Note: the PDK is modified. The flow below ran on ASAP7 with modified .lib files, in which the cells' delays, pin capacitances and power were randomly rescaled. The results are therefore not those of the original ASAP7. The other PDK files (.lef, .gds, wire RC) are unchanged.

--- config.mk ---
export PLATFORM = asap7
export DESIGN_NAME = trigger_sync_tx
export DESIGN_NICKNAME = d
export VERILOG_FILES = /design/src/rtl/trigger_pkg.sv /design/src/rtl/trigger_fifo.sv /design/src/rtl/trigger_sync_tx.sv
export SDC_FILE = /design/constraint.sdc
export NUM_CORES = 1
export LEC_CHECK = 0
export BUFFER_PORTS_ARGS = -buffer_cell BUFx2_ASAP7_75t_R
export CAP_MARGIN = 10
export CORE_MARGIN = 1.2
export CORE_UTILIZATION = 55
export CORNER = TC
export CTS_BUF_LIST = BUFx2_ASAP7_75t_R
export DETAILED_ROUTE_END_ITERATION = 12
export PLACE_DENSITY = 0.84
export SYNTH_ARGS = -nofsm -noshare
export SYNTH_HDL_FRONTEND = slang
export SYNTH_HIERARCHICAL = 1
export SYNTH_MINIMUM_KEEP_SIZE = 0
export SYNTH_SLANG_ARGS = --single-unit
export TC_NLDM_LIB_FILES = /design/modified/asap7sc7p5t_AO_RVT_TT_nldm_211120.lib /design/modified/asap7sc7p5t_INVBUF_RVT_TT_nldm_220122.lib /design/modified/asap7sc7p5t_OA_RVT_TT_nldm_211120.lib /design/modified/asap7sc7p5t_SIMPLE_RVT_TT_nldm_211120.lib /design/modified/asap7sc7p5t_SEQ_RVT_TT_nldm_220123.lib
--- constraint.sdc ---
# times in ps, capacitances in fF
create_clock -name clk -period 430 [get_ports clk]
set_input_delay 64.5 -clock clk [delete_from_list [all_inputs] [get_ports clk]]
set_output_delay 64.5 -clock clk [all_outputs]
set_load 1 [all_outputs]
--- src/rtl/trigger_pkg.sv ---
// Shared constants and types for the inter-board trigger sync transmitter.
package trigger_pkg;

  localparam int unsigned SYN = 0;
  localparam int unsigned TRG = 1;
  localparam int unsigned RSR = 2;
  localparam int unsigned RST = 3;
  localparam int unsigned CAL = 4;

  localparam int unsigned TRIG_W    = 5;
  localparam int unsigned FRAME_LEN = 8;
  localparam int unsigned IDX_W     = $clog2(FRAME_LEN);
  localparam int unsigned SH_W      = FRAME_LEN - 1;
  localparam int unsigned CNT_W     = 16;

  localparam logic START_BIT = 1'b1;
  localparam logic STOP_BIT  = 1'b0;

  typedef enum logic {
    IDLE = 1'b0,
    SEND = 1'b1
  } tx_state_e;

endpackage

--- src/rtl/trigger_fifo.sv ---
// Event queue for trigger vectors; push/pop only act on sync-enabled edges,
// and a push into a full queue is accepted when a pop happens on the same edge.
module trigger_fifo
  import trigger_pkg::*;
#(
  parameter int unsigned FIFO_DEPTH = 4
) (
  input  logic                         clk,
  input  logic                         reset,
  input  logic                         sync,
  input  logic                         push_i,
  input  logic                         pop_i,
  input  logic [TRIG_W-1:0]            wdata_i,
  output logic [TRIG_W-1:0]            rdata_o,
  output logic                         full_o,
  output logic                         empty_o,
  output logic [$clog2(FIFO_DEPTH):0]  level_o,
  output logic [$clog2(FIFO_DEPTH):0]  level_d_c
);

  localparam int unsigned AW = $clog2(FIFO_DEPTH);
  localparam int unsigned LW = AW + 1;

  logic [TRIG_W-1:0] mem_q [FIFO_DEPTH];
  logic [AW-1:0]     wr_q;
  logic [AW-1:0]     rd_q;
  logic [LW-1:0]     level_q;
  logic              push_ok_c;
  logic              pop_ok_c;

  assign full_o    = (level_q == LW'(FIFO_DEPTH));
  assign empty_o   = (level_q == '0);
  assign pop_ok_c  = sync && pop_i && !empty_o;
  assign push_ok_c = sync && push_i && (!full_o || pop_ok_c);
  assign level_d_c = level_q + LW'(push_ok_c) - LW'(pop_ok_c);
  assign rdata_o   = mem_q[rd_q];
  assign level_o   = level_q;

  always_ff @(posedge clk) begin
    if (reset) begin
      wr_q    <= '0;
      rd_q    <= '0;
      level_q <= '0;
    end else begin
      if (push_ok_c) wr_q <= wr_q + AW'(1);
      if (pop_ok_c)  rd_q <= rd_q + AW'(1);
      level_q <= level_d_c;
    end
  end

  // Storage needs no reset: pointers and level define validity.
  always_ff @(posedge clk) begin
    if (push_ok_c) mem_q[wr_q] <= wdata_i;
  end

endmodule

--- src/rtl/trigger_sync_tx.sv ---
// Serial transmitter for the trigger sync link: queues non-zero trigger vectors
// and sends each as an 8-bit frame (start, d0..d4, odd parity, stop).
module trigger_sync_tx
  import trigger_pkg::*;
#(
  parameter int unsigned FIFO_DEPTH = 4
) (
  input  logic                         clk,
  input  logic                         reset,
  input  logic                         sync,
  input  logic                         enable,
  input  logic [TRIG_W-1:0]            trig_in,
  output logic                         tx_out,
  output logic                         busy,
  output logic [$clog2(FIFO_DEPTH):0]  fifo_level,
  output logic                         overflow,
  input  logic                         clr_overflow,
  output logic [CNT_W-1:0]             frame_cnt
);

  localparam logic [IDX_W-1:0] LAST_IDX = IDX_W'(FRAME_LEN - 1);

  tx_state_e              state_q, state_d;
  logic [IDX_W-1:0]       idx_q, idx_d;
  logic [SH_W-1:0]        sh_q, sh_d;
  logic                   tx_q, tx_d;
  logic [CNT_W-1:0]       cnt_q, cnt_d;
  logic                   busy_q, busy_d;
  logic                   ovf_q;

  logic                   push_req_c;
  logic                   load_c;
  logic                   drop_c;
  logic                   full;
  logic                   empty;
  logic [TRIG_W-1:0]      head;
  logic [$clog2(FIFO_DEPTH):0] level_d;

  assign push_req_c = enable && (trig_in != '0);
  assign drop_c     = sync && push_req_c && full && !load_c;

  trigger_fifo #(
    .FIFO_DEPTH (FIFO_DEPTH)
  ) u_fifo (
    .clk       (clk),
    .reset     (reset),
    .sync      (sync),
    .push_i    (push_req_c),
    .pop_i     (load_c),
    .wdata_i   (trig_in),
    .rdata_o   (head),
    .full_o    (full),
    .empty_o   (empty),
    .level_o   (fifo_level),
    .level_d_c (level_d)
  );

  // Serializer: start bit is driven on the pop edge, remaining 7 bits shift out LSB first.
  always_comb begin
    state_d = state_q;
    idx_d   = idx_q;
    sh_d    = sh_q;
    tx_d    = tx_q;
    cnt_d   = cnt_q;
    load_c  = 1'b0;
    if (sync) begin
      case (state_q)
        IDLE: begin
          tx_d   = 1'b0;
          load_c = !empty;
        end
        SEND: begin
          if (idx_q != LAST_IDX) begin
            tx_d  = sh_q[0];
            sh_d  = {1'b0, sh_q[SH_W-1:1]};
            idx_d = idx_q + IDX_W'(1);
          end else if (!empty) begin
            load_c = 1'b1;
          end else begin
            state_d = IDLE;
            tx_d    = 1'b0;
          end
        end
      endcase
      if (load_c) begin
        state_d = SEND;
        idx_d   = '0;
        tx_d    = START_BIT;
        sh_d    = {STOP_BIT, ~^head, head};
        cnt_d   = cnt_q + CNT_W'(1);
      end
    end
    busy_d = (state_d == SEND) || (level_d != '0);
  end

  always_ff @(posedge clk) begin
    if (reset) begin
      state_q <= IDLE;
      idx_q   <= '0;
      sh_q    <= '0;
      tx_q    <= 1'b0;
      cnt_q   <= '0;
      busy_q  <= 1'b0;
      ovf_q   <= 1'b0;
    end else begin
      state_q <= state_d;
      idx_q   <= idx_d;
      sh_q    <= sh_d;
      tx_q    <= tx_d;
      cnt_q   <= cnt_d;
      busy_q  <= busy_d;
      // Clear acts on every edge, but a drop on the same edge wins.
      if (drop_c)            ovf_q <= 1'b1;
      else if (clr_overflow) ovf_q <= 1'b0;
    end
  end

  assign tx_out    = tx_q;
  assign busy      = busy_q;
  assign overflow  = ovf_q;
  assign frame_cnt = cnt_q;

endmodule

--- asap7_excerpts/config.mk ---
# Excerpt of asap7/config.mk
# A value set with ?= is a default, which the design's own settings replace.
export DONT_USE_CELLS          = *x1p*_ASAP7* *xp*_ASAP7*
export DONT_USE_CELLS          += SDF* ICG*
export PLACE_DENSITY ?= 0.60
export MIN_ROUTING_LAYER       ?= M2
export MIN_CLK_ROUTING_LAYER   ?= M4
export MAX_ROUTING_LAYER       ?= M7
--- asap7_excerpts/tech.lef ---
# Excerpt of asap7/lef/asap7_tech_1x_201209.lef
LAYER M2
  TYPE ROUTING ;
  DIRECTION HORIZONTAL ;
  WIDTH 0.018 ;
  PITCH 0.045 0.036 ;
END M2
LAYER M3
  TYPE ROUTING ;
  DIRECTION VERTICAL ;
  PITCH 0.036 ;
  WIDTH 0.018 ;
END M3
LAYER M4
  TYPE ROUTING ;
  DIRECTION HORIZONTAL ;
  PITCH 0.048 ;
  WIDTH 0.024 ;
END M4
LAYER M5
  TYPE ROUTING ;
  DIRECTION VERTICAL ;
  PITCH 0.048 ;
  WIDTH 0.024 ;
END M5
LAYER M6
  TYPE ROUTING ;
  DIRECTION HORIZONTAL ;
  PITCH 0.064 ;
  WIDTH 0.032 ;
END M6
LAYER M7
  TYPE ROUTING ;
  DIRECTION VERTICAL ;
  PITCH 0.064 ;
  WIDTH 0.032 ;
  TYPE ROUTING ;
  DIRECTION VERTICAL ;
END M7
# Excerpt of asap7/lef/asap7sc7p5t_28_R_1x_220121a.lef
SITE asap7sc7p5t
  CLASS CORE ;
  SIZE 0.054 BY 0.270 ;
END asap7sc7p5t
--- asap7_excerpts/setRC.tcl ---
# Excerpt of asap7/setRC.tcl
# Resistance in kohm and capacitance in fF, per um of wire. Final timing uses extracted values instead.
set_layer_rc -layer M2 -resistance 4.62311E-02 -capacitance 1.84542E-01
set_layer_rc -layer M3 -resistance 3.63251E-02 -capacitance 1.53955E-01
set_layer_rc -layer M4 -resistance 2.03083E-02 -capacitance 1.89434E-01
set_layer_rc -layer M5 -resistance 1.93005E-02 -capacitance 1.71593E-01
set_layer_rc -layer M6 -resistance 1.18619E-02 -capacitance 1.76146E-01
set_layer_rc -layer M7 -resistance 1.25311E-02 -capacitance 1.47030E-01
set_wire_rc -signal -resistance 3.23151E-02 -capacitance 1.73323E-01
set_wire_rc -clock -resistance 5.13971E-02 -capacitance 1.44549E-01
--- asap7_excerpts/modified/cells.lib ---
/* modified .lib: these are not the original PDK's values */
/* An excerpt, not the whole library; the values are the modified ones that the flow read. It holds,
   for a selection of cell families, the type with the most total area after synthesis of the first
   run. Some cells of the worst setup path after layout of the first run are included. Some of that
   path's arcs have their delay table, with only the index points near the path's slews and loads.
   Of an arc's conditions, only those that set its delay on the path are kept. The other tables are
   samples, cut to their first index points. All files have the units and conditions of the first.
   Other cells, attributes and tables are omitted. */
/* /design/modified/asap7sc7p5t_AO_RVT_TT_nldm_211120.lib (modified) */
library (asap7sc7p5t_AO_RVT_TT_nldm_211120) {
  delay_model : table_lookup;
  capacitive_load_unit (1,ff);
  leakage_power_unit : "1pW";
  time_unit : "1ps";
  voltage_unit : "1V";
  nom_voltage : 0.7;
  lu_table_template (delay_template_7x7_x1) {
    variable_1 : input_net_transition;
    variable_2 : total_output_net_capacitance;
  }
  power_lut_template (power_template_7x7_x1) {
    variable_1 : input_transition_time;
    variable_2 : total_output_net_capacitance;
  }
  cell (AO21x1_ASAP7_75t_R) {
    area : 0.08748;
    leakage_power () {
      value : 70.3731;
    }
    pin (Y) {
      direction : output;
      function : "(A1 * A2) + (B)";
      internal_power () {
        related_pin : "B";
        when : "(!A1 * !A2)";
        rise_power (power_template_7x7_x1) {
          index_1 ("5, 10");
          index_2 ("0.72, 1.44");
          values ( \
            "0.0677182, 0.0704344", \
            "0.064931, 0.0674938" \
          );
        }
      }
    }
    pin (A1) {
      direction : input;
      capacitance : 0.483742;
    }
    pin (A2) {
      direction : input;
      capacitance : 0.495917;
    }
    pin (B) {
      direction : input;
      capacitance : 0.496541;
    }
  }
  cell (AOI21x1_ASAP7_75t_R) {
    area : 0.11664;
    pin (Y) {
      direction : output;
      function : "(!A1 * !B) + (!A2 * !B)";
      timing () {
        related_pin : "A2";
        timing_sense : negative_unate;
        timing_type : combinational;
        cell_fall (delay_template_7x7_x1) {
          index_1 ("5, 10, 20");
          index_2 ("0.72, 1.44");
          values ( \
            "5.07715, 6.44263", \
            "5.86596, 7.24048", \
            "7.12718, 8.68491" \
          );
        }
      }
    }
    pin (A1) {
      direction : input;
      capacitance : 0.967892;
    }
    pin (A2) {
      direction : input;
      capacitance : 0.838061;
    }
    pin (B) {
      direction : input;
      capacitance : 0.986902;
    }
  }
}
/* /design/modified/asap7sc7p5t_INVBUF_RVT_TT_nldm_220122.lib (modified) */
library (asap7sc7p5t_INVBUF_RVT_TT_nldm_211120) {
  lu_table_template (delay_template_7x7_x1) {
    variable_1 : input_net_transition;
    variable_2 : total_output_net_capacitance;
  }
  power_lut_template (power_template_7x7_x1) {
    variable_1 : input_transition_time;
    variable_2 : total_output_net_capacitance;
  }
  cell (BUFx2_ASAP7_75t_R) {
    area : 0.0729;
    leakage_power () {
      value : 57.2989;
    }
    pin (Y) {
      direction : output;
      function : "A";
      timing () {
        related_pin : "A";
        timing_sense : positive_unate;
        timing_type : combinational;
        cell_rise (delay_template_7x7_x1) {
          index_1 ("5, 10");
          index_2 ("1.44, 2.88");
          values ( \
            "12.8543, 15.371", \
            "14.2036, 16.6675" \
          );
        }
      }
    }
    pin (A) {
      direction : input;
      capacitance : 0.523593;
    }
  }
  cell (INVx1_ASAP7_75t_R) {
    area : 0.04374;
    leakage_power () {
      value : 37.8575;
    }
    pin (Y) {
      direction : output;
      function : "!A";
      internal_power () {
        related_pin : "A";
        rise_power (power_template_7x7_x1) {
          index_1 ("5, 10");
          index_2 ("0.72, 1.44, 2.88");
          values ( \
            "0.0790244, 0.0810921, 0.0824889", \
            "0.075554, 0.0775047, 0.0781021" \
          );
        }
      }
    }
    pin (A) {
      direction : input;
      capacitance : 0.526939;
    }
  }
  cell (INVx2_ASAP7_75t_R) {
    area : 0.05832;
    pin (Y) {
      direction : output;
      function : "!A";
      timing () {
        related_pin : "A";
        timing_sense : negative_unate;
        timing_type : combinational;
        cell_fall (delay_template_7x7_x1) {
          index_1 ("5, 10, 20");
          index_2 ("5.76, 11.52");
          values ( \
            "9.12343, 15.7432", \
            "10.3015, 16.9576", \
            "12.8558, 19.4747" \
          );
        }
      }
    }
    pin (A) {
      direction : input;
      capacitance : 1.01389;
    }
  }
}
/* /design/modified/asap7sc7p5t_OA_RVT_TT_nldm_211120.lib (modified) */
library (asap7sc7p5t_OA_RVT_TT_nldm_211120) {
  lu_table_template (delay_template_7x7_x1) {
    variable_1 : input_net_transition;
    variable_2 : total_output_net_capacitance;
  }
  cell (OA21x2_ASAP7_75t_R) {
    area : 0.10206;
    leakage_power () {
      value : 117.363;
    }
    pin (Y) {
      direction : output;
      function : "(A1 * B) + (A2 * B)";
      timing () {
        related_pin : "A1";
        timing_sense : positive_unate;
        timing_type : combinational;
        cell_rise (delay_template_7x7_x1) {
          index_1 ("5, 10");
          index_2 ("1.44, 2.88");
          values ( \
            "14.5141, 17.0518", \
            "15.5606, 18.0966" \
          );
        }
      }
    }
    pin (A1) {
      direction : input;
      capacitance : 0.427107;
    }
    pin (A2) {
      direction : input;
      capacitance : 0.450366;
    }
    pin (B) {
      direction : input;
      capacitance : 0.440944;
    }
  }
}
/* /design/modified/asap7sc7p5t_SIMPLE_RVT_TT_nldm_211120.lib (modified) */
library (asap7sc7p5t_SIMPLE_RVT_TT_nldm_211120) {
  lu_table_template (delay_template_7x7_x1) {
    variable_1 : input_net_transition;
    variable_2 : total_output_net_capacitance;
  }
  cell (AND3x1_ASAP7_75t_R) {
    area : 0.08748;
    leakage_power () {
      value : 61.4636;
    }
    pin (Y) {
      direction : output;
      function : "(A * B * C)";
      timing () {
        related_pin : "C";
        timing_sense : positive_unate;
        timing_type : combinational;
        cell_rise (delay_template_7x7_x1) {
          index_1 ("5, 10");
          index_2 ("2.88, 5.76, 11.52");
          values ( \
            "30.1676, 40.7916, 61.3705", \
            "31.039, 41.6719, 62.2536" \
          );
        }
      }
    }
    pin (A) {
      direction : input;
      capacitance : 0.53078;
    }
    pin (B) {
      direction : input;
      capacitance : 0.497714;
    }
    pin (C) {
      direction : input;
      capacitance : 0.497061;
    }
  }
  cell (FAx1_ASAP7_75t_R) {
    area : 0.20412;
    leakage_power () {
      value : 80.6318;
    }
    pin (CON) {
      direction : output;
      function : "(!A * !B) + (!A * !CI) + (!B * !CI)";
      timing () {
        related_pin : "CI";
        timing_sense : negative_unate;
        timing_type : combinational;
        when : "(A * !B)";
        cell_fall (delay_template_7x7_x1) {
          index_1 ("20, 40, 80");
          index_2 ("0.72, 1.44, 2.88");
          values ( \
            "14.3528, 17.6313, 24.0845", \
            "18.5756, 22.556, 29.0045", \
            "24.2642, 29.4488, 38.0407" \
          );
        }
      }
    }
    pin (SN) {
      direction : output;
      function : "(A * B * !CI) + (A * !B * CI) + (!A * B * CI) + (!A * !B * !CI)";
    }
    pin (A) {
      direction : input;
      capacitance : 1.2606;
    }
    pin (B) {
      direction : input;
      capacitance : 1.37773;
    }
    pin (CI) {
      direction : input;
      capacitance : 1.03118;
    }
  }
  cell (NAND2x1_ASAP7_75t_R) {
    area : 0.08748;
    leakage_power () {
      value : 32.8448;
    }
    pin (Y) {
      direction : output;
      function : "(!A) + (!B)";
      timing () {
        related_pin : "A";
        timing_sense : negative_unate;
        timing_type : combinational;
        cell_rise (delay_template_7x7_x1) {
          index_1 ("5, 10");
          index_2 ("0.72, 1.44, 2.88");
          values ( \
            "11.5186, 14.8088, 21.2263", \
            "13.4227, 16.8209, 23.217" \
          );
        }
      }
    }
    pin (A) {
      direction : input;
      capacitance : 0.930772;
    }
    pin (B) {
      direction : input;
      capacitance : 0.930911;
    }
  }
  cell (NOR2x1_ASAP7_75t_R) {
    area : 0.08748;
    leakage_power () {
      value : 59.9058;
    }
    pin (Y) {
      direction : output;
      function : "(!A * !B)";
      timing () {
        related_pin : "A";
        timing_sense : negative_unate;
        timing_type : combinational;
        cell_rise (delay_template_7x7_x1) {
          index_1 ("5, 10, 20");
          index_2 ("0.72, 1.44, 2.88");
          values ( \
            "7.59685, 9.89336, 14.4175", \
            "8.8276, 11.1422, 15.6899", \
            "10.7817, 13.3573, 17.9294" \
          );
        }
      }
    }
    pin (A) {
      direction : input;
      capacitance : 1.00136;
    }
    pin (B) {
      direction : input;
      capacitance : 1.01718;
    }
  }
  cell (OR3x1_ASAP7_75t_R) {
    area : 0.08748;
    leakage_power () {
      value : 50.3811;
    }
    pin (Y) {
      direction : output;
      function : "(A) + (B) + (C)";
      timing () {
        related_pin : "C";
        timing_sense : positive_unate;
        timing_type : combinational;
        cell_fall (delay_template_7x7_x1) {
          index_1 ("5, 10");
          index_2 ("0.72, 1.44");
          values ( \
            "27.681, 31.2203", \
            "28.7833, 32.3441" \
          );
        }
      }
    }
    pin (A) {
      direction : input;
      capacitance : 0.479122;
    }
    pin (B) {
      direction : input;
      capacitance : 0.44798;
    }
    pin (C) {
      direction : input;
      capacitance : 0.448212;
    }
  }
  cell (XNOR2x2_ASAP7_75t_R) {
    area : 0.16038;
    leakage_power () {
      value : 92.2494;
    }
    pin (Y) {
      direction : output;
      function : "(A * B) + (!A * !B)";
      timing () {
        related_pin : "B";
        timing_sense : negative_unate;
        timing_type : combinational;
        when : "!A";
        cell_fall (delay_template_7x7_x1) {
          index_1 ("5, 10");
          index_2 ("1.44, 2.88, 5.76");
          values ( \
            "27.6449, 30.6049, 35.4173", \
            "28.8466, 31.7792, 36.596" \
          );
        }
      }
    }
    pin (A) {
      direction : input;
      capacitance : 0.690585;
    }
    pin (B) {
      direction : input;
      capacitance : 0.667647;
    }
  }
}
/* /design/modified/asap7sc7p5t_SEQ_RVT_TT_nldm_220123.lib (modified) */
library (asap7sc7p5t_SEQ_RVT_TT_nldm_220123) {
  lu_table_template (delay_template_7x7) {
    variable_1 : input_net_transition;
    variable_2 : total_output_net_capacitance;
  }
  power_lut_template (passive_power_template_7x1) {
    variable_1 : input_transition_time;
  }
  cell (DFFHQNx1_ASAP7_75t_R) {
    area : 0.2916;
    leakage_power () {
      value : 119.463;
    }
    pin (QN) {
      direction : output;
      function : "IQN";
      timing () {
        related_pin : "CLK";
        timing_sense : non_unate;
        timing_type : rising_edge;
        cell_rise (delay_template_7x7) {
          index_1 ("20, 40");
          index_2 ("2.88, 5.76, 11.52");
          values ( \
            "58.8648, 70.9741, 92.4815", \
            "63.7867, 75.8921, 97.4119" \
          );
        }
      }
    }
    pin (CLK) {
      direction : input;
      capacitance : 0.446252;
      internal_power () {
        when : "(!D * !QN)";
        fall_power (passive_power_template_7x1) {
          index_1 ("5, 10, 20");
          values ( \
            "0.418901, 0.416396, 0.412089" \
          );
        }
      }
    }
    pin (D) {
      direction : input;
      capacitance : 0.525293;
    }
    ff (IQN,IQNN) {
      clocked_on : "CLK";
      next_state : "!D";
    }
  }
}
The following results are with the modified .lib, not the original.
Use of the excerpt's cells after synthesis of the first run --
Cells by type:
- DFFHQNx1 | count 58, total area 16.913 um2
- AO21x1 | count 30, total area 2.624 um2
- INVx1 | count 58, total area 2.537 um2
- AND3x1 | count 28, total area 2.449 um2
- NAND2x1 | count 21, total area 1.837 um2
- XNOR2x2 | count 11, total area 1.764 um2
- OA21x2 | count 15, total area 1.531 um2
- OR3x1 | count 12, total area 1.050 um2
- BUFx2 | count 11, total area 0.802 um2
- NOR2x1 | count 6, total area 0.525 um2
- AOI21x1 | count 4, total area 0.467 um2
- FAx1 | count 1, total area 0.204 um2
- INVx2 | count 1, total area 0.058 um2
- other types (19) | count 74, total area 8.952 um2
- all cells | count 330, total area 41.713 um2

Cell delays on the worst setup path of the routed design of the first run --
Extracted parasitics: loads include the wires, and delays are computed at the effective capacitance, not at the whole load.
Start of the path: path type register -> register, launch clock arrival 44.3 ps
Arcs:
- DFFHQNx1 | timing arc CLK to QN, edge in and out rise to rise, input wire delay 0.0 ps, slew at the input 21.5 ps, fanout 6, load 4.85 fF, cell delay 67.3 ps, output arrival 111.6 ps
- AND3x1 | timing arc A to Y, edge in and out rise to rise, input wire delay 0.4 ps, slew at the input 50.5 ps, fanout 5, load 3.15 fF, cell delay 39.6 ps, output arrival 151.5 ps
- AO211x2 | timing arc B to Y, edge in and out rise to rise, input wire delay 0.4 ps, slew at the input 31.3 ps, fanout 8, load 5.14 fF, cell delay 25.8 ps, output arrival 177.8 ps
- INVx2 | timing arc A to Y, edge in and out rise to fall, input wire delay 0.6 ps, slew at the input 19.6 ps, fanout 13, load 9.29 fF, cell delay 16.3 ps, output arrival 194.7 ps
- XOR2x2 | timing arc A to Y, edge in and out fall to rise, input wire delay 0.8 ps, slew at the input 26.0 ps, fanout 1, load 0.61 fF, cell delay 29.5 ps, output arrival 225.0 ps
- AND3x1 | timing arc C to Y, edge in and out rise to rise, input wire delay 0.0 ps, slew at the input 7.5 ps, fanout 3, load 3.16 fF, cell delay 31.5 ps, output arrival 256.5 ps
- FAx1 | timing arc CI to CON, edge in and out rise to fall, input wire delay 0.3 ps, slew at the input 31.1 ps, fanout 1, load 0.95 fF, cell delay 17.9 ps, output arrival 274.7 ps
- XNOR2x2 | timing arc B to Y, edge in and out fall to rise, input wire delay 0.1 ps, slew at the input 23.2 ps, fanout 1, load 0.97 fF, cell delay 26.2 ps, output arrival 301.0 ps
- XNOR2x2 | timing arc B to Y, edge in and out rise to fall, input wire delay 0.1 ps, slew at the input 8.9 ps, fanout 2, load 1.29 fF, cell delay 28.3 ps, output arrival 329.4 ps
- OR3x1 | timing arc C to Y, edge in and out fall to fall, input wire delay 0.1 ps, slew at the input 9.5 ps, fanout 1, load 0.61 fF, cell delay 28.1 ps, output arrival 357.6 ps
- INVx1 | timing arc A to Y, edge in and out fall to rise, input wire delay 0.0 ps, slew at the input 10.9 ps, fanout 1, load 0.97 fF, cell delay 7.1 ps, output arrival 364.7 ps
- AOI21x1 | timing arc A2 to Y, edge in and out rise to fall, input wire delay 0.1 ps, slew at the input 8.5 ps, fanout 1, load 0.76 fF, cell delay 5.7 ps, output arrival 370.4 ps
End of the path: arrival time 370.5 ps, required time 468.6 ps, slack 98.1 ps

The following results are with the modified .lib, not the original.
==> summary.txt, run 1 <==
run status = completed
hold buffers post-CTS = 0
H-tree depth = 3
Global Route M4 Usage = 2.45%
WP data arrival = 371 ps
clock buffer depth = 2
drt initial violations = 59
CP max FO = 13
I/O Buffers = 31
share of layout cells above drive strength 1 = 30.5%
height of the die = 11.1 um
cell area after synthesis = 41.7 um2
largest area contributor in the netlist = DFFHQNx1
Final WS setup = 98.1 ps
slew of the pin with the lowest slew margin = 143 ps
Avg WL per Cell = 1.64 um
hpwl dp = 510 um
CTS Sinks = 58
DR pass1 iterations = 4
Row Count = 31
Max Slew Vio Count = 0
pwr/cell area = 7320 nW/um2
Syn Area/Cell = 0.126 um2
via count = 2826
most area-consuming cells after synthesis = DFFHQNx1 (41%), AO21x1 (6.3%), INVx1 (6.1%)
clk_skew = 4.37 ps
Inserted Clock Buffers = 9
predominant post-synthesis flop cell = DFFHQNx1
Die ar. = 123 um2
Post-CTS Setup Bufs = 0
vias in the first global route = 2673
post-synth top area share = 40.5%
WL final = 697 um
n_diodes = 0
RSZ-0062 raised after global routing = false
M2 GRT Util = 16.8%
max_slew headroom = 55.2%
ys async rst share = 0%
Multi-input gate area = 21.2 um2
post-route ant nets = 0
Layout area overhead = 10.2%
CTS tree = done
top cells by count, synth = DFFHQNx1 (58), INVx1 (58), AO21x1 (30)
fin nets = 370
WS Path Type = flip-flop to flip-flop
Mapped Cells = 330
Final Hold Viols = 0
core area = 72.3 um2
Initial Util = 57.7%
M3 Use GR = 13.4%
Hold WC Path Type = input pin to flip-flop
Max Fclk = 3.01 GHz
CTS root buffer = BUFx2
Worst Path Required = 469 ps
yosys warns = 33
GRT Total Usage = 7.26%
critical path buffer and inverter count = 2
Most Crowded Layer GR = M2
critical path's top delay family = simple AND/OR/NAND/NOR gates
Max Cap Viol = 0
gr ovfl total = 0
pin count of the biggest net entering global routing = 21
first-pass GRT wire length = 1.16 mm
# setup viols final = 0
Max VDD drop = 1.88 mV
Vias/cell = 6.63
minimum clock period after layout = 332 ps
Final Cycle Share = 77.2%
die width = 11.1 um
Worst-Skew Late Latency = 44 ps
DRC violations left = 0
Seq cells post-synth = 58
placer congestion estimate = 0.536
IO Pins = 32
sequential fraction of the synthesis area = 40.5%
Sequential Area = 16.9 um2
Setup crit end kind = flip-flop
max incr delay on CP = 67 ps
Cell Chain, Critical Path = AND3x1, AO211x2, INVx2, XOR2x2, AND3x1, FAx1, XNOR2x2, XNOR2x2, OR3x1, INVx1, AOI21x1
startpoint class of the critical path = flip-flop
worst slack, placed = 109 ps
CTS resizes = 0
FILL cells = 404
post-synthesis cell type count = 32
P_leak = 22.0 nW
syn_nets = 341
setup_tns = 0 ps
Clock Pin Slew Worst Setup and Hold Paths = 21 ps
slowest cell on the critical path = DFFHQNx1
layer usage:
layer  vias to the layer above  wire (um)
M1                        1157          -
M2                        1481        276
M3                         162        326
M4                          26         68
M5                           0         25
M6                           0          0
M7                           -          0
placed cells by master (no fill, tap or decap), drive strengths merged:
cell    netlist  routed
INV          59      63
DFFHQN       58      58
BUF          13      43
AO21         30      30
AND3         29      29
NAND2        22      22
OA21         15      15
AND2         14      14
OA211        13      13
OR3          12      12
XNOR2        12      12
OAI21        10      10
OR4           7       7
NOR2          6       6
AOI221        5       5
AND4          4       4
OR2           4       4
AOI21         4       4
XOR2          3       3
OR5           2       2
NOR3          2       2
AOI211        2       2
AO211         1       1
AO22          1       1
AO221         1       1
FA            1       1
sequential cells by signal, summed over array words and instances, names as in the netlist, named ones only:
register / flops
busy: 1
u_fifo/level_o: 3
u_fifo/rd_q: 2
idx_q: 3
overflow: 1
frame_cnt: 16
tx_out: 1
u_fifo/mem_q: 20
u_fifo/wr_q: 2
sh_q: 6
state_q: 1
worst paths after layout:
kind                startpoint                 end  slack (ps)  depth (start not counted)
max reg2reg  u_fifo/level_o[1]                busy          98                         11
min reg2reg            sh_q[2]             sh_q[2]          48                          1
min                 trig_in[3]  u_fifo/mem_q[0][3]          37                          2
max          u_fifo/level_o[1]                busy          98                         11
worst register-to-register path: cells and delay by family (launching register included):
kind / cells / stage delay, ps
xor+xnor: 3 / 85
fa+ha+maj: 1 / 18
simple gates: 3 / 100
flops: 1 / 67
compound gates: 2 / 32
buf+inv: 2 / 24
where the power goes:
part           switching, W  internal [W]  leakage (nW)
sequential        0.0000150      0.000146          6.69
clock             0.0000548     0.0000236         0.552
combinational     0.0000470     0.0000502          14.7
total              0.000117      0.000220          22.0
metrics by stage:
step	hold WS (ps)	power (W)	std cells	cell area [um2]	utilization [%]
6_report	36.6	0.000337	426	46.0	63.5
5_1_grt	32.0	0.000350	426	46.0	63.5
4_1_cts	35.0	0.000338	426	46.0	63.5
3_5_place_dp	47.5	0.000262	410	44.8	62.0
3_3_place_gp	48.1	0.000261	410	44.8	62.0
2_1_floorplan	45.4	0.000249	330	41.7	-
logic make-up after synthesis:
kind of cell | share of synthesized area, %
AOI/OAI and AO/OA | 22.0
xor gates and xnor gates | 5.80
adders and majority gates | 0.489
DFF | 40.5
buffers and inverters | 8.56
and+or+nand+nor | 22.6
final cells by class:
class	instances	share of cell area, %
Timing Repair Buffer	31	4.92
Inverter	59	5.65
Tap cell	62	3.93
Sequential cell	58	36.8
Multi-Input combinational cell	200	46.2
Clock buffer	12	1.90
Clock inverter	4	0.603
Power figures use the tool's default switching activity.
==> run 2: changes to the inputs <==
PLACE_DENSITY = 0.87   (was 0.84)
clock period = 275 ps   (was 430 ps; I/O delays follow)
The following results are with the modified .lib, not the original.
==> run 2 against run 1 <==
Compared with the run above:
- sequential cell count unchanged
- total power increased by 62%
- sequential power increased by 55%
- critical path depth unchanged
- largest power group unchanged
- routed wire length increased by 4.2%
- sequential share of layout area decreased by 1.5 points
==> summary.txt, run 2 (synthesized netlist as in run 1, its figures left out) <==
Biggest register = u_fifo/mem_q (unchanged)
via count = 2959 (was 2826)
Comb power frac = 30.7% (was 28.9%)
IO Pins = 32 (unchanged)
CTS Sinks = 58 (unchanged)
switching share of total power = 36.0% (was 34.7%)
hold buffers post-CTS = 0 (unchanged)
max_slew headroom = 76.0% (was 55.2%)
hpwl dp = 537 um (was 510 um)
WS Path Type = flip-flop to flip-flop (unchanged)
RSZ-0062 raised after global routing = true (was false)
Internal = 0.000349 W (was 0.000220 W)
I/O Buffers = 31 (unchanged)
vias in the first global route = 2769 (was 2673)
worst r2r src = idx_q[1] (was u_fifo/level_o[1])
Vias/cell = 6.63 (about the same)
run status = completed (unchanged)
max FFs per register = 20 (unchanged)
drt initial violations = 67 (was 59)
pin count of the biggest net entering global routing = 21 (unchanged)
CTS root buffer = BUFx2 (unchanged)
DR pass1 iterations = 4 (unchanged)
Layout area overhead = 14.8% (was 10.2%)
Hold WC Path Type = input pin to flip-flop (unchanged)
Setup crit end kind = flip-flop (unchanged)
setup_tns = 0 ps (unchanged)
fin nets = 390 (was 370)
Initial Util = 57.7% (unchanged)
share of layout cells above drive strength 1 = 34.4% (was 30.5%)
Setup crit start = idx_q[1] (was u_fifo/level_o[1])
Seq pwr share = 45.6% (was 47.8%)
minimum clock period after layout = 270 ps (was 332 ps)
placer congestion estimate = 0.556 (was 0.536)
pwr/cell area = 11400 nW/um2 (was 7320 nW/um2)
GRT Total Usage = 7.47% (was 7.26%)
M3 WL = 366 um (was 326 um)
Final Cycle Share = 98.3% (was 77.2%)
CTS tree = done (unchanged)
Worst-Skew Late Latency = 45 ps (was 44 ps)
Final Hold Viols = 0 (unchanged)
clk_skew = 4.00 ps (was 4.37 ps)
Clock Power Share = 23.6% (was 23.3%)
hold slack = 13.1 ps (was 36.6 ps)
Row Count = 31 (unchanged)
gr ovfl total = 0 (unchanged)
first-pass GRT wire length = 1.21 mm (was 1.16 mm)
P_leak = 23.7 nW (was 22.0 nW)
Avg WL per Cell = 1.63 um (was 1.64 um)
die width = 11.1 um (unchanged)
height of the die = 11.1 um (unchanged)
most frequent cells in the layout = DFFHQNx1 (58), INVx1 (57), BUFx2 (41) (was INVx1 (58), DFFHQNx1 (58), BUFx2 (43))
Max Cap Viol = 0 (unchanged)
commonest non-fill, non-tap cell in the layout = DFFHQNx1
Max VDD drop = 3.05 mV (was 1.88 mV)
post-route ant nets = 0 (unchanged)
Max Fclk = 3.70 GHz (was 3.01 GHz)
hold_sp = trig_in[2] (was trig_in[3])
DRC violations left = 0 (unchanged)
M4 wire length = 58 um (was 68 um)
Inserted Clock Buffers = 9 (unchanged)
n_diodes = 0 (unchanged)
WL final = 726 um (was 697 um)
FILL cells = 362 (was 404)
H-tree depth = 3 (unchanged)
Worst Path Required = 315 ps (was 469 ps)
Switching Power = 0.000196 W (was 0.000117 W)
CP max FO = 3 (was 13)
clock buffer depth = 2 (unchanged)
# setup viols final = 0 (unchanged)
WP data arrival = 311 ps (was 371 ps)
routed length on M2 = 276 um (unchanged)
startpoint class of the critical path = flip-flop (unchanged)
Die ar. = 123 um2 (unchanged)
FF-to-FF setup slack = 5 ps (was 98 ps)
core area = 72.3 um2 (unchanged)
slew of the pin with the lowest slew margin = 76.7 ps (was 143 ps)
Clock Pin Slew Worst Setup and Hold Paths = 23 ps (was 21 ps)
Max Slew Vio Count = 0 (unchanged)
==> run 2: path summary, 6_finish.rpt <==
path         depth (start not counted)                  to
max                                 11                busy
min                                  2  u_fifo/mem_q[0][2]
max reg2reg                         11                busy
min reg2reg                          1             sh_q[3]
==> run 2: power groups by stage <==
stage	Clock, W	Sequential [W]	Combinational [W]
2_1_floorplan	0	0.000256	0.000134
3_3_place_gp	0	0.000255	0.000162
3_5_place_dp	0	0.000256	0.000165
4_1_cts	0.000128	0.000249	0.000167
5_1_grt	0.000138	0.000251	0.000178
6_report	0.000129	0.000249	0.000167
==> run 2: critical path, cell delays in order, from the launching register on <==
cell,delay [ps]
DFFHQNx1,51
OR3x1,35
AO211x2,19
INVx4,6
INVx3,5
OR4x1,38
FAx1,20
XNOR2x2,31
XNOR2x2,21
OR3x1,26
INVx1,7
AOI21x1,5
==> run 2: routing by layer <==
metal | global-route usage [%] | share of wire [%]
M7 | 0 | 0
M6 | 0 | 0
M5 | 2.47 | 3.4
M4 | 2.35 | 8.0
M3 | 14.7 | 50
M2 | 16.7 | 38
==> run 2: final cells by class <==
cell class              count  area, um2  area share (%)
multi-input cells         200       21.2            44.3
flip-flops and latches     58       16.9            35.3
well taps                  62       1.81            3.78
clock buffers              10      0.729            1.52
repair buffers             51       4.07            8.50
clock inverters             6      0.481            1.00
inverters                  59       2.65            5.54
==> run 2: stage by stage <==
step	instance area (um2)	power, W	util (%)	setup WS (ps)	cells
after CTS	47.9	0.000544	66.2	3.34	446
after floorplan	41.8	0.000390	-	-24.4	330
final	47.9	0.000545	66.2	4.56	446
after global placement	46.6	0.000417	64.4	-2.18	429
after detailed placement	46.6	0.000421	64.4	-4.58	429
after global routing	47.9	0.000567	66.2	-1.77	446
==> run 2: repair_timing <==
item                       4_1_cts  5_1_grt
gates resized for setup          1        1
pin swaps                        4        5
setup endpoints to repair        1        1
setup buffers                    1        0
==> run 3: changes to the inputs <==
==> constraint.sdc (replaced) <==
# times in ps, capacitances in fF
create_clock -name clk -period 275 [get_ports clk]
set_input_delay 27.5 -clock clk [delete_from_list [all_inputs] [get_ports clk]]
set_output_delay 27.5 -clock clk [all_outputs]
set_load 1 [all_outputs]
The following results are with the modified .lib, not the original.
==> run 3 against run 2 <==
Compared with the run above:
- routed wire length fell by 1.8%
- setup slack got worse by 2.1 ps
- register-to-register slack worse by 2 ps
- critical path type unchanged
- worst hold slack worse by 10 ps
- clock power decreased by 8%
- largest power group unchanged
- via count shrank 1.3%
- sequential cell count unchanged
- clock skew down 0.35 ps
- sequential power hardly changed
- global-route usage barely moved
- sequential share of layout area shrank 0.11 points
==> summary.txt, run 3 (synthesized netlist as in run 1, its figures left out) <==
Cell Chain, Critical Path = OR3x1, AO211x2, INVx4, INVx3, OR4x1, FAx1, XNOR2x2, XNOR2x2, OR3x1, INVx1, AOI21x1 (unchanged)
CP max FO = 6 (was 3)
run status = completed (unchanged)
P_leak = 23.8 nW (was 23.7 nW)
most frequent cells in the layout = DFFHQNx1 (58), INVx1 (57), BUFx2 (43) (was DFFHQNx1 (58), INVx1 (57), BUFx2 (41))
Layout area overhead = 15.1% (was 14.8%)
Die ar. = 123 um2 (unchanged)
Worst Path Required = 315 ps (about the same)
placer congestion estimate = 0.556 (about the same)
CTS tree = done (unchanged)
share of layout cells above drive strength 1 = 34.7% (was 34.4%)
n_diodes = 0 (unchanged)
Clock Pin Slew Worst Setup and Hold Paths = 21 ps (was 23 ps)
r2r endpoint = busy (unchanged)
gr ovfl total = 0 (unchanged)
I/O Buffers = 31 (unchanged)
WL final = 713 um (was 726 um)
Max Slew Vio Count = 0 (unchanged)
r2r worst-path depth = 11 (unchanged)
Biggest register = u_fifo/mem_q (unchanged)
pin count of the biggest net entering global routing = 21 (unchanged)
Worst Hold End = frame_cnt[15] (was u_fifo/mem_q[0][2])
commonest non-fill, non-tap cell in the layout = DFFHQNx1 (unchanged)
DRC violations left = 0 (unchanged)
IO Pins = 32 (unchanged)
# setup viols final = 0 (unchanged)
vias in the first global route = 2717 (was 2769)
WS Path Type = flip-flop to flip-flop (unchanged)
clock buffer depth = 2 (unchanged)
H-tree depth = 3 (unchanged)
pwr/cell area = 11100 nW/um2 (was 11400 nW/um2)
Max VDD drop = 3.11 mV (was 3.05 mV)
max incr delay on CP = 50 ps (was 51 ps)
CTS root buffer = BUFx2 (unchanged)
slowest cell on the critical path = DFFHQNx1 (unchanged)
hpwl dp = 538 um (was 537 um)
post-route ant nets = 0 (unchanged)
FF-to-FF setup slack = 2 ps (was 5 ps)
setup_tns = 0 ps (unchanged)
Max Fclk = 3.67 GHz (was 3.70 GHz)
WP data arrival = 312 ps (was 311 ps)
die width = 11.1 um (unchanged)
Initial Util = 57.7% (unchanged)
Inserted Clock Buffers = 9 (unchanged)
Setup crit end kind = flip-flop (unchanged)
clk_skew = 3.66 ps (was 4.00 ps)
Final Hold Viols = 0 (unchanged)
drt initial violations = 51 (was 67)
Worst-Skew Late Latency = 45 ps (about the same)
slew of the pin with the lowest slew margin = 76.7 ps (about the same)
first-pass GRT wire length = 1.19 mm (was 1.21 mm)
worst slack, placed = 3.21 ps (was -4.58 ps)
Hold WC Path Type = input pin to flip-flop (unchanged)
Avg WL per Cell = 1.59 um (was 1.63 um)
height of the die = 11.1 um (unchanged)
via count = 2922 (was 2959)
Max Cap Viol = 0 (unchanged)
fin nets = 394 (was 390)
startpoint class of the critical path = flip-flop (unchanged)
Final WS setup = 2.49 ps (was 4.56 ps)
Min-Delay Path Depth = 2 (unchanged)
max_slew headroom = 76.0% (about the same)
hold_sp = reset (was trig_in[2])
max FFs per register = 20 (unchanged)
DR pass1 iterations = 4 (unchanged)
worst r2r src = idx_q[2] (was idx_q[1])
CTS Sinks = 58 (unchanged)
Final Cycle Share = 99.1% (was 98.3%)
Vias/cell = 6.52 (was 6.63)
FILL cells = 337 (was 362)
RSZ-0062 raised after global routing = true (unchanged)
GRT Total Usage = 7.46% (was 7.47%)
Row Count = 31 (unchanged)
Tot Pwr = 0.000535 W (was 0.000545 W)
core area = 72.3 um2 (unchanged)
minimum clock period after layout = 273 ps (was 270 ps)
## run 3: changes by cell type in the layout (fill, tap and decap cells not counted), sizes merged
cell	change
BUF	+4
INV	-2
## run 3: worst max path at each step
| stage | depth (start not counted) | to | start |
|---|---|---|---|
| floorplan | 13 | busy | u_fifo/level_o[1] |
| global placement | 11 | busy | idx_q[0] |
| detailed placement | 11 | busy | idx_q[1] |
| CTS | 11 | busy | idx_q[2] |
| global route | 11 | busy | idx_q[2] |
| finish | 11 | busy | idx_q[2] |
## run 3: metrics by stage
step                cells  area (um2)  util (%)  hold WS (ps)
finish                448        48.0      66.4          2.85
global route          448        48.0      66.4          1.57
CTS                   446        47.8      66.1          3.52
detailed placement    429        46.6      64.4          47.8
global placement      429        46.6      64.4          48.0
floorplan             330        41.8         -          21.8
## run 3: where the power goes
group          leakage, nW  total, W  switching [W]  internal, W
Combinational         16.5  0.000167      0.0000798    0.0000867
Sequential            6.69  0.000249      0.0000213     0.000228
Clock                0.533  0.000119      0.0000867    0.0000322
## run 3: what timing repair did
item,in CTS,in global routing
hold buffers,2,0
setup endpoints to repair,1,1
pin swaps,0,5
endpoints found under the hold margin,2,0
gates resized for setup,0,2
setup buffers,1,2
## run 3: worst max-delay path: cells and delay by family (launching register included)
family	cells	cell delay, ps
xor gates and xnor gates	2	52
buffers and inverters	3	19
adders and majority gates	1	18
AOI/OAI and AO/OA	2	25
DFF	1	50
and+or+nand+nor	3	101
## run 3: layout make-up
class	instances	area (um2)	share of cell area (%)
inverter	59	2.65	5.53
tap	62	1.81	3.76
clock buffer	10	0.729	1.52
multi-input combinational	200	21.2	44.2
sequential	58	16.9	35.2
timing repair buffer	55	4.39	9.14
clock inverter	4	0.306	0.638
## run 3: routing by layer
metal | global-route usage [%] | wire length (um) | share of wire (%)
M4 | 3.10 | 55 | 7.7
M2 | 16.2 | 274 | 38
M5 | 1.90 | 22 | 3.1
M6 | 0 | 0 | 0
M3 | 15.0 | 361 | 51
M7 | 0 | 0 | 0
